==> config.mk <==
export PLATFORM = ihp-sg13g2
export DESIGN_NAME = guess_scorer
export DESIGN_NICKNAME = d
export VERILOG_FILES = /design/src/rtl/guess_scorer.sv
export SDC_FILE = /design/constraint.sdc
export NUM_CORES = 1
export LEC_CHECK = 0
export ABC_AREA = 0
export BUFFER_PORTS_ARGS = -buffer_cell sg13g2_buf_2
export CAP_MARGIN = 20
export CORE_MARGIN = 22
export CORE_UTILIZATION = 61
export DETAILED_ROUTE_END_ITERATION = 10
export PLACE_DENSITY = 0.8
export SYNTH_ARGS = -nofsm -noshare
export SYNTH_HDL_FRONTEND = slang
export SYNTH_SLANG_ARGS = --single-unit
export TNS_END_PERCENT = 30
==> constraint.sdc <==
create_clock -name CLK -period 3 [get_ports CLK]
set_clock_uncertainty 0.15 [all_clocks]
set_input_delay 0.6 -clock CLK [delete_from_list [all_inputs] [get_ports CLK]]
set_output_delay 0.6 -clock CLK [all_outputs]
set_load 0.01 [all_outputs]
==> src/rtl/guess_scorer.sv <==
// MasterMind scoring engine: latches a secret and a guess on START, counts exact-position
// matches peg by peg, then colour-only matches colour by colour via per-colour histograms.
//
// state      | meaning
// IDLE       | waiting for START; operands latched on the accepting edge
// EXACT_PASS | one peg per cycle: exact compare, else bump both histograms
// COLOR_PASS | one colour per cycle: add min(hist_s, hist_g) to partial
// FINISH     | publish results, pulse DONE, back to IDLE
module guess_scorer #(
  parameter int PEGS    = 4,
  parameter int COLOR_W = 3,
  parameter int CNT_W   = $clog2(PEGS + 1)
) (
  input  logic                      CLK,
  input  logic                      RST,
  input  logic                      START,
  input  logic [PEGS*COLOR_W-1:0]   SECRET,
  input  logic [PEGS*COLOR_W-1:0]   GUESS,
  output logic                      BUSY,
  output logic                      DONE,
  output logic [CNT_W-1:0]          EXACT,
  output logic [CNT_W-1:0]          PARTIAL,
  output logic                      WIN
);

  localparam int NCOL  = 2 ** COLOR_W;
  localparam int MAXN  = (PEGS > NCOL) ? PEGS : NCOL;
  localparam int IDX_W = (MAXN > 1) ? $clog2(MAXN) : 1;

  typedef enum logic [1:0] {
    IDLE       = 2'd0,
    EXACT_PASS = 2'd1,
    COLOR_PASS = 2'd2,
    FINISH     = 2'd3
  } state_t;

  state_t                    state_q, state_d;
  logic [IDX_W-1:0]          idx_q, idx_d;
  logic [PEGS*COLOR_W-1:0]   sec_q, sec_d;
  logic [PEGS*COLOR_W-1:0]   gss_q, gss_d;
  logic [CNT_W-1:0]          hist_s_q [NCOL];
  logic [CNT_W-1:0]          hist_s_d [NCOL];
  logic [CNT_W-1:0]          hist_g_q [NCOL];
  logic [CNT_W-1:0]          hist_g_d [NCOL];
  logic [CNT_W-1:0]          exact_acc_q, exact_acc_d;
  logic [CNT_W-1:0]          part_acc_q, part_acc_d;
  logic [CNT_W-1:0]          exact_q, exact_d;
  logic [CNT_W-1:0]          partial_q, partial_d;
  logic                      win_q, win_d;
  logic                      done_q, done_d;
  logic                      busy_q, busy_d;

  logic [COLOR_W-1:0]        s_cur, g_cur;
  logic [CNT_W-1:0]          hs_cur, hg_cur, hmin;

  // Loop muxes keep the index width independent of PEGS/NCOL array bounds.
  always_comb begin
    s_cur  = '0;
    g_cur  = '0;
    hs_cur = '0;
    hg_cur = '0;
    for (int p = 0; p < PEGS; p++) begin
      if (idx_q == IDX_W'(p)) begin
        s_cur = sec_q[p*COLOR_W +: COLOR_W];
        g_cur = gss_q[p*COLOR_W +: COLOR_W];
      end
    end
    for (int c = 0; c < NCOL; c++) begin
      if (idx_q == IDX_W'(c)) begin
        hs_cur = hist_s_q[c];
        hg_cur = hist_g_q[c];
      end
    end
    hmin = (hs_cur < hg_cur) ? hs_cur : hg_cur;
  end

  always_comb begin
    state_d     = state_q;
    idx_d       = idx_q;
    sec_d       = sec_q;
    gss_d       = gss_q;
    hist_s_d    = hist_s_q;
    hist_g_d    = hist_g_q;
    exact_acc_d = exact_acc_q;
    part_acc_d  = part_acc_q;
    exact_d     = exact_q;
    partial_d   = partial_q;
    win_d       = win_q;
    done_d      = 1'b0;

    case (state_q)
      IDLE: begin
        if (START) begin
          sec_d       = SECRET;
          gss_d       = GUESS;
          exact_acc_d = '0;
          part_acc_d  = '0;
          idx_d       = '0;
          for (int c = 0; c < NCOL; c++) begin
            hist_s_d[c] = '0;
            hist_g_d[c] = '0;
          end
          state_d = EXACT_PASS;
        end
      end
      EXACT_PASS: begin
        if (s_cur == g_cur) begin
          exact_acc_d = exact_acc_q + CNT_W'(1);
        end else begin
          hist_s_d[s_cur] = hist_s_q[s_cur] + CNT_W'(1);
          hist_g_d[g_cur] = hist_g_q[g_cur] + CNT_W'(1);
        end
        if (idx_q == IDX_W'(PEGS - 1)) begin
          idx_d   = '0;
          state_d = COLOR_PASS;
        end else begin
          idx_d = idx_q + IDX_W'(1);
        end
      end
      COLOR_PASS: begin
        part_acc_d = part_acc_q + hmin;
        if (idx_q == IDX_W'(NCOL - 1)) begin
          idx_d   = '0;
          state_d = FINISH;
        end else begin
          idx_d = idx_q + IDX_W'(1);
        end
      end
      FINISH: begin
        exact_d   = exact_acc_q;
        partial_d = part_acc_q;
        win_d     = (exact_acc_q == CNT_W'(PEGS));
        done_d    = 1'b1;
        state_d   = IDLE;
      end
      default: state_d = IDLE;
    endcase

    // BUSY stays up through the DONE cycle even though the FSM is already back in IDLE.
    busy_d = (state_d != IDLE) || done_d;
  end

  always_ff @(posedge CLK or posedge RST) begin
    if (RST) begin
      state_q     <= IDLE;
      idx_q       <= '0;
      sec_q       <= '0;
      gss_q       <= '0;
      exact_acc_q <= '0;
      part_acc_q  <= '0;
      exact_q     <= '0;
      partial_q   <= '0;
      win_q       <= 1'b0;
      done_q      <= 1'b0;
      busy_q      <= 1'b0;
      for (int c = 0; c < NCOL; c++) begin
        hist_s_q[c] <= '0;
        hist_g_q[c] <= '0;
      end
    end else begin
      state_q     <= state_d;
      idx_q       <= idx_d;
      sec_q       <= sec_d;
      gss_q       <= gss_d;
      exact_acc_q <= exact_acc_d;
      part_acc_q  <= part_acc_d;
      exact_q     <= exact_d;
      partial_q   <= partial_d;
      win_q       <= win_d;
      done_q      <= done_d;
      busy_q      <= busy_d;
      hist_s_q    <= hist_s_d;
      hist_g_q    <= hist_g_d;
    end
  end

  assign BUSY    = busy_q;
  assign DONE    = done_q;
  assign EXACT   = exact_q;
  assign PARTIAL = partial_q;
  assign WIN     = win_q;

endmodule

==> results of run 1 <==
-- per-stage QoR --
stage	util, %	cell area, sq um	hold WS, ns
after floorplan	-	9500	0.118
after global placement	65.2	9810	0.137
after detailed placement	65.2	9810	0.143
after CTS	68.0	10200	0.154
after global routing	68.0	10200	0.174
final	68.0	10200	0.155
-- critical path, delay by kind of cell (launching register included) --
| family | cells | cell delay (ns) |
|---|---|---|
| AO/OA/AOI/OAI | 4 | 0.73 |
| flip-flops | 1 | 0.38 |
| AND/OR/NAND/NOR | 3 | 0.48 |
| buffers and inverters | 3 | 0.63 |
-- cells by family after synthesis --
kind of cell / synth area share (%)
DFF: 47.4
buffers and inverters: 4.68
and+or+nand+nor: 16.2
AOI/OAI and AO/OA: 13.1
xor gates and xnor gates: 1.37
muxes: 17.1
-- layer usage --
metal | track usage [%] | vias to the layer above | part of all wire, %
Metal4 | 0.0479 | 6 | 6.5
Metal3 | 13.4 | 215 | 45
Metal2 | 21.2 | 2003 | 48
Metal1 | - | 2104 | -
Metal5 | 0 | - | 0.36
-- path summary, 6_finish.rpt --
kind	startpoint	end	slack, ns	cells after the start
setup / recovery	idx_q[0]	part_acc_q[2]	0.49	10
min in group asynchronous	RST	sec_q[11]	0.46	2
max in group asynchronous	RST	hist_s_q[22]	1.57	5
hold reg to reg	hist_g_q[14]	hist_g_q[14]	0.15	2
hold / removal	hist_g_q[14]	hist_g_q[14]	0.15	2
setup reg to reg	idx_q[0]	part_acc_q[2]	0.49	10
-- sequential cells by signal, indices dropped and copies added, names as in the netlist --
| signal | flops |
|---|---|
| idx_q | 3 |
| gss_q | 12 |
| state_q | 2 |
| PARTIAL | 3 |
| EXACT | 3 |
| DONE | 1 |
| sec_q | 12 |
| hist_g_q | 24 |
| exact_acc_q | 3 |
| hist_s_q | 24 |
| part_acc_q | 3 |
| WIN | 1 |
| BUSY | 1 |
-- layout by cell type, fill, tap and decap left out, drive strengths merged, types with 18 or more instances in the layout --
cell type / synthesis / layout
buf: 35 / 94
dfrbpq: 92 / 92
o21ai: 90 / 90
nand2: 82 / 82
mux2: 52 / 52
inv: 22 / 26
nor2: 20 / 20
mux4: 18 / 18
and2: 18 / 18
-- cell type report --
cell class | instances | area share (%)
Sequential cell | 92 | 44.1
Clock buffer | 17 | 3.83
Multi-Input combinational cell | 389 | 44.5
Clock inverter | 4 | 0.213
Inverter | 22 | 1.19
Timing Repair Buffer | 77 | 6.16
==> metrics.csv, run 1 <==
metric,value,unit
outcome,"finished, violations left",
violated checks,fanout limit,
final layout net count,626,
Clock Pin Slew Worst Setup and Hold Paths,0.03,ns
Worst Slack Setup Final,0.493,ns
DRC,0,
"Top FF cell, synth",dfrbpq_1,
post-route minimum period,2.51,ns
IO buf count,35,
crit path max fanout,8,
drt total wl,17.3,mm
Initial Util,63.2,%
fin. max-slew vios,0,
crit-path cells,buf_1 > buf_1 > and2_1 > a221oi_1 > o21ai_1 > inv_1 > o21ai_1 > nor2b_1 > a221oi_1 > nand4_1,
crit end category,flop,
pins over their fanout limit,1,
Routed Metal3 length,7.73,mm
Post-Syn Area per Cell,17.7,sq um
Placed Cells,580,
DR vias,4328,
setup TNS,0,ns
Tap Count,0,
share of cells above drive strength 1,9.32,%
DP HPWL,13.3,mm
unrepaired setup endpoints after global routing,false,
crit path DAT,2.56,ns
Routed wire per std cell,28.7,microns
vias per cell,7.20,
final hold violation count,0,
Worst-Margin Slew,0.430,ns
Mapped Cells,538,
Clock Sinks,92,
CTS Hold Buffers Added,0,
layout filler cell count,715,
dominant cell type by area after synthesis,dfrbpq_1,
Die Y,169,microns
distinct cell type count after synthesis,30,
TritonCTS clock tree,built,
kind of critical path,reg2reg,
post-synthesis sequential area ratio,47.4,%
max_cap viols,0,
headroom to the max-slew limit,82.9,%
detailed-routing wirelength on Metal2,8.35,mm
Tcrit/Tclk final,83.6,%
syn nets,565,
non-filler instance count after layout,601,
CP Launch Type,flop,
DR WL Metal4,1.12,mm
synthesized area,9500,sq um
"Data required, critical path",3.05,ns
H-tree depth,4,
fmax,399,MHz
Ports,36,
worst skew pair latency,0.35,ns
Core Area,15000,sq um
area added between synthesis and finish,7.58,%
vias in the first global route,4236,
Hold Crit Class,reg2reg,
"Setup Fix Bufs, Post-CTS",0,
Final Setup Violations,0,
Clock Path Buffers,2,
root buffer cell,buf_4,
CTS Buf Count,17,
Critical Path Max Stage Delay,0.38,ns
Rows,32,
Sequential Area,4510,sq um
First DRT Iteration DRCs,325,
footprint of the multi-input gates,4550,sq um
first-pass GRT wire length,27.7,mm
Resized Gates After CTS,0,
largest net degree at the start of global routing,17,
global route overflow,0,
GRT Overall Usage,8.44,%
Antenna Nets Post-Route,0,
initial antenna violation count,0,
TritonRoute pass-1 iters,5,
yosys warns,1,
post-synthesis register bit count,92,
Die Area,28500,sq um
top-count cell post-synth,dfrbpq_1,
"worst slack, placed",0.525,ns
"Slowest-stage cell, CP",dfrbpq_1,
Synth top area share,47.4,%
RD Place Congestion,0.516,
Synth top cells by count,"dfrbpq_1 (92), o21ai_1 (90), nand2_1 (81)",
Die X,169,microns
Inserted Diodes,0,
largest cells by area after synthesis,"dfrbpq_1 (47%), mux2_1 (9.9%), o21ai_1 (8.6%), mux4_1 (7.2%), nand2_1 (6.2%)",
Power of run 1 is not shown: default switching activity piles up to over one toggle a cycle in this logic, so the estimate is an artifact.
==> run 2, diff against run 1 <==
clock period = 2.5 ns   (was 3 ns; I/O delays follow)
==> run 2 against run 1 <==
Against the previous run:
- the flow still finishes with violations (fanout limit)
- die area is the same
- non-clock buffer count grew 6
- sequential share of layout area fell by 0.22 points
- clock-buffer cell count is the same
- global-route usage barely moved
- flip-flop and latch count is the same
- via count rose by 0.28%
- first-iteration DRC count increased by 0.31%
- register-to-register slack got worse by 0.29 ns
- cell count increased by 1.0%
- worst setup slack worse by 0.29 ns
- critical endpoint is now hist_g_q[23]
==> metrics.csv, run 2 (synthesized netlist as in run 1, its figures left out) <==
metric,value,unit,change
outcome,"finished, violations left",,unchanged
violated checks,fanout limit,,unchanged
Clock Sinks,92,,unchanged
First DRT Iteration DRCs,326,,was 325
Initial Util,63.2,%,unchanged
Die X,169,microns,unchanged
Die Y,169,microns,unchanged
H-tree depth,4,,unchanged
Worst-Margin Slew,0.365,ns,was 0.430 ns
area added between synthesis and finish,8.11,%,was 7.58%
crit path DAT,2.34,ns,was 2.56 ns
vias per cell,7.15,,was 7.20
CTS Buf Count,17,,unchanged
Die Area,28500,sq um,unchanged
IO buf count,35,,unchanged
largest net degree at the start of global routing,17,,unchanged
Antenna Nets Post-Route,0,,unchanged
DR vias,4340,,was 4328
TritonCTS clock tree,built,,unchanged
root buffer cell,buf_4,,unchanged
Core Area,15000,sq um,unchanged
GRT Overall Usage,8.49,%,was 8.44%
final hold violation count,0,,unchanged
worst skew pair latency,0.34,ns,was 0.35 ns
setup TNS,0,ns,unchanged
crit-path cells,mux4_1 > buf_1 > nand2_1 > mux4_1 > inv_1 > a221oi_1 > xor2_1 > nand2_2 > o21ai_1,,was buf_1 > buf_1 > and2_1 > a221oi_1 > o21ai_1 > inv_1 > o21ai_1 > nor2b_1 > a221oi_1 > nand4_1
most frequent cells in the layout,"dfrbpq_1 (92), o21ai_1 (90), nand2_1 (81), mux2_1 (52), buf_1 (43)",,"was dfrbpq_1 (92), o21ai_1 (90), nand2_1 (81), mux2_1 (52), buf_1 (41)"
max_cap viols,0,,unchanged
crit end category,flop,,unchanged
Rows,32,,unchanged
hold_ws,0.159,ns,was 0.155 ns
fmax,436,MHz,was 399 MHz
Tap Count,0,,unchanged
DP HPWL,13.6,mm,was 13.3 mm
"Top cell by count, worst path",mux4_1,,
Tcrit/Tclk final,91.8,%,was 83.6%
unrepaired setup endpoints after global routing,false,,unchanged
headroom to the max-slew limit,85.4,%,was 82.9%
DRC,0,,unchanged
post-route minimum period,2.29,ns,was 2.51 ns
Worst Path Buf+Inv,2,,was 3
fin. max-slew vios,0,,unchanged
first-pass GRT wire length,28.1,mm,was 27.7 mm
share of cells above drive strength 1,9.88,%,was 9.32%
Ports,36,,unchanged
TritonRoute pass-1 iters,4,,was 5
drt total wl,17.6,mm,was 17.3 mm
CP Launch Type,flop,,unchanged
"commonest non-fill, non-tap cell in the layout",dfrbpq_1,,unchanged
kind of critical path,reg2reg,,unchanged
final layout net count,632,,was 626
Worst Slack Setup Final,0.206,ns,was 0.493 ns
Routed wire per std cell,28.9,microns,was 28.7 microns
"Data required, critical path",2.54,ns,was 3.05 ns
Inserted Diodes,0,,unchanged
Hold Crit Class,reg2reg,,unchanged
crit path max fanout,8,,unchanged
"Slowest-stage cell, CP",dfrbpq_1,,unchanged
Clock Pin Slew Worst Setup and Hold Paths,0.04,ns,was 0.03 ns
Clock Path Buffers,2,,unchanged
pins over their fanout limit,1,,unchanged
Critical Path Max Stage Delay,0.38,ns,about the same
largest registers,"hist_g_q x24, hist_s_q x24",,unchanged
global route overflow,0,,unchanged
RD Place Congestion,0.529,,was 0.516
CTS Hold Buffers Added,0,,unchanged
vias in the first global route,4314,,was 4236
"worst slack, placed",0.183,ns,was 0.525 ns
initial antenna violation count,0,,unchanged
Crit path max-delay family,multiplexers,,was compound AO/OA/AOI/OAI gates
Final Setup Violations,0,,unchanged
[run 2: path summary, 6_finish.rpt]
check,to,from,cells past startpoint,slack (ns)
worst max-delay path,hist_g_q[23],idx_q[0],9,0.21
worst min-delay path,hist_g_q[16],hist_g_q[16],2,0.16
worst max register to register,hist_g_q[23],idx_q[0],9,0.21
worst min register to register,hist_g_q[16],hist_g_q[16],2,0.16
max in group asynchronous,BUSY,RST,4,1.21
min in group asynchronous,gss_q[0],RST,2,0.40
[run 2: worst register-to-register path, stage by stage (launching register included)]
cell and delay, ns:
dfrbpq_1 0.38, mux4_1 0.28, buf_1 0.17, nand2_1 0.19, mux4_1 0.27, inv_1 0.04, a221oi_1 0.18, xor2_1 0.17
nand2_2 0.17, o21ai_1 0.14
[run 2: per-layer routing]
metal	up-vias	routed length, microns	global-route usage, %
Metal3	174	8060	13.5
Metal1	2119	-	-
Metal5	-	14	0
Metal4	2	968	0.223
Metal2	2045	8510	21.0
[run 2: metrics by stage]
step	util, %	area, sq um	cells
after floorplan	-	9500	538
after global placement	65.4	9840	584
after detailed placement	65.4	9840	584
after CTS	68.2	10300	605
after global routing	68.3	10300	607
final	68.3	10300	607
[run 2: timing repair]
action	4_1_cts	5_1_grt
resized for setup	0	1
endpoints found under the setup margin	0	2
endpoints found under the hold margin	0	0
setup buffers	0	2
[run 2: cell type report]
class                           count  area (sq um)
Clock buffer                       17           392
Clock inverter                      4          21.8
Fill cell                         672          4760
Inverter                           22           122
Multi-Input combinational cell    389          4550
Sequential cell                    92          4510
Timing Repair Buffer               83           680
Power of run 2 is left out for the same reason.
==> run 3, diff against run 2 <==
CELL_PAD_IN_SITES_DETAIL_PLACEMENT = 0   (was default)
CELL_PAD_IN_SITES_GLOBAL_PLACEMENT = 1   (was default)
CORE_MARGIN = default   (was 22)
CORE_UTILIZATION = 50   (was 61)
PLACE_DENSITY = 0.79   (was 0.8)
SLEW_MARGIN = 15   (was default)
==> run 3 against run 2 <==
Against the previous run:
- the run still ends with fanout limit unresolved
- global-route usage down 0.14 points
- worst setup slack gained 0.040 ns
- non-clock buffer count increased by 4
- flip-flop and latch count did not move
- hold slack got worse by 0.0080 ns
- design area increased by 0.34%
- critical path type unchanged
- largest cell class unchanged
- highest routed layer is now Metal4
==> metrics.csv, run 3 (synthesized netlist as in run 1, its figures left out) <==
metric,value,unit,change
DP HPWL,14.0,mm,was 13.6 mm
"Data required, critical path",2.56,ns,was 2.54 ns
Rows,36,,was 32
Crit. path cell count,10,,was 9
Resized Gates After CTS,0,,unchanged
violated checks,fanout limit,,unchanged
largest net degree at the start of global routing,17,,unchanged
CP Launch Type,flop,,unchanged
"commonest non-fill, non-tap cell in the layout",dfrbpq_1,,unchanged
H-tree depth,4,,unchanged
initial antenna violation count,0,,unchanged
Placed Area,9890,sq um,was 9840 sq um
drt total wl,17.9,mm,was 17.6 mm
setup TNS,0,ns,unchanged
Routed Metal3 length,8.25,mm,was 8.06 mm
post-route cell area,10300,sq um,about the same
TritonRoute pass-1 iters,4,,unchanged
crit path DAT,2.31,ns,was 2.34 ns
Hold Startpoint,hist_s_q[13],,was hist_g_q[16]
worst reg-to-reg path cell count,10,,was 9
pins over their fanout limit,1,,unchanged
Die Y,173,microns,was 169 microns
detailed-routing wirelength on Metal2,9.24,mm,was 8.51 mm
first-pass GRT wire length,28.7,mm,was 28.1 mm
GRT Overall Usage,8.35,%,was 8.49%
share of cells above drive strength 1,9.49,%,was 9.88%
outcome,"finished, violations left",,unchanged
Worst-Margin Slew,0.344,ns,was 0.365 ns
Clock Path Buffers,2,,unchanged
crit-path cells,buf_8 > buf_1 > buf_1 > a221oi_1 > o21ai_1 > inv_1 > o21ai_1 > nor2b_1 > a221oi_1 > nand4_1,,was mux4_1 > buf_1 > nand2_1 > mux4_1 > inv_1 > a221oi_1 > xor2_1 > nand2_2 > o21ai_1
hold path cells,2,,unchanged
fmax,444,MHz,was 436 MHz
global route overflow,0,,unchanged
headroom to the max-slew limit,86.3,%,was 85.4%
Final Setup Violations,0,,unchanged
"Slowest-stage cell, CP",o21ai_1,,was dfrbpq_1
Core Area,18700,sq um,was 15000 sq um
DR WL Metal4,435,microns,was 968 microns
DR vias,4199,,was 4340
max_cap viols,0,,unchanged
crit end category,flop,,unchanged
DRC,0,,unchanged
CTS Hold Buffers Added,0,,unchanged
RD Place Congestion,0.508,,was 0.529
Die X,173,microns,was 169 microns
crit path max fanout,8,,unchanged
Inserted Diodes,0,,unchanged
Worst Path Buf+Inv,4,,was 2
final hold violation count,0,,unchanged
Die Area,29900,sq um,was 28500 sq um
vias in the first global route,4356,,was 4314
Initial Util,50.9,%,was 63.2%
First DRT Iteration DRCs,295,,was 326
IO buf count,35,,unchanged
CTS Buf Count,17,,unchanged
largest registers,"hist_g_q x24, hist_s_q x24",,unchanged
Tcrit/Tclk final,90.2,%,was 91.8%
root buffer cell,buf_4,,unchanged
Hold Crit Class,reg2reg,,unchanged
worst skew pair latency,0.35,ns,was 0.34 ns
post-route minimum period,2.25,ns,was 2.29 ns
Max Used Layer,Metal4,,was Metal5
area added between synthesis and finish,8.48,%,was 8.11%
fin. max-slew vios,0,,unchanged
most frequent cells in the layout,"dfrbpq_1 (92), o21ai_1 (90), nand2_1 (81), mux2_1 (52), buf_1 (49)",,"was dfrbpq_1 (92), o21ai_1 (90), nand2_1 (81), mux2_1 (52), buf_1 (43)"
Clock Pin Slew Worst Setup and Hold Paths,0.04,ns,about the same
Ports,36,,unchanged
Clock Sinks,92,,unchanged
Tap Count,0,,unchanged
Crit path max-delay family,compound AO/OA/AOI/OAI gates,,was multiplexers
TritonCTS clock tree,built,,unchanged
crit path launch,idx_q[0],,unchanged
Routed wire per std cell,29.3,microns,was 28.9 microns
"Setup Fix Bufs, Post-CTS",0,,unchanged
vias per cell,6.87,,was 7.15
Critical Path Max Stage Delay,0.30,ns,was 0.38 ns
kind of critical path,reg2reg,,unchanged
final layout net count,636,,was 632
reg2reg start,idx_q[0],,unchanged
Antenna Nets Post-Route,0,,unchanged
unrepaired setup endpoints after global routing,false,,unchanged
[run 3: through the flow]
step,setup WS (ns),util (%),cells,hold slack [ns]
floorplan,0.0539,-,538,0.118
global placement,0.382,53.0,590,0.135
detailed placement,0.322,53.0,590,0.141
CTS,0.283,55.2,611,0.152
global route,0.00197,55.2,611,0.129
finish,0.246,55.2,611,0.151
[run 3: layer usage]
metal / up-vias / track usage (%)
Metal1: 2136 / -
Metal2: 1962 / 20.5
Metal3: 101 / 13.6
Metal4: 0 / 0.120
Metal5: - / 0
[run 3: area by class of cell]
class	instances	area (sq um)
sequential	92	4510
multi-input combinational	389	4550
clock buffer	17	392
fill	1009	8370
timing repair buffer	87	715
clock inverter	4	21.8
inverter	22	122
[run 3: worst min-delay path: stages, from the launching register on]
cell and delay (ns):
dfrbpq_1 0.19, nand2_1 0.04, o21ai_1 0.04
[run 3: worst paths after layout]
path | end | slack (ns)
max reg2reg | part_acc_q[2] | 0.25
min reg2reg | hist_s_q[13] | 0.15
max | part_acc_q[2] | 0.25
max in group asynchronous | hist_s_q[0] | 1.37
min | hist_s_q[13] | 0.15
min in group asynchronous | gss_q[3] | 0.38
Power of run 3 is left out for the same reason.
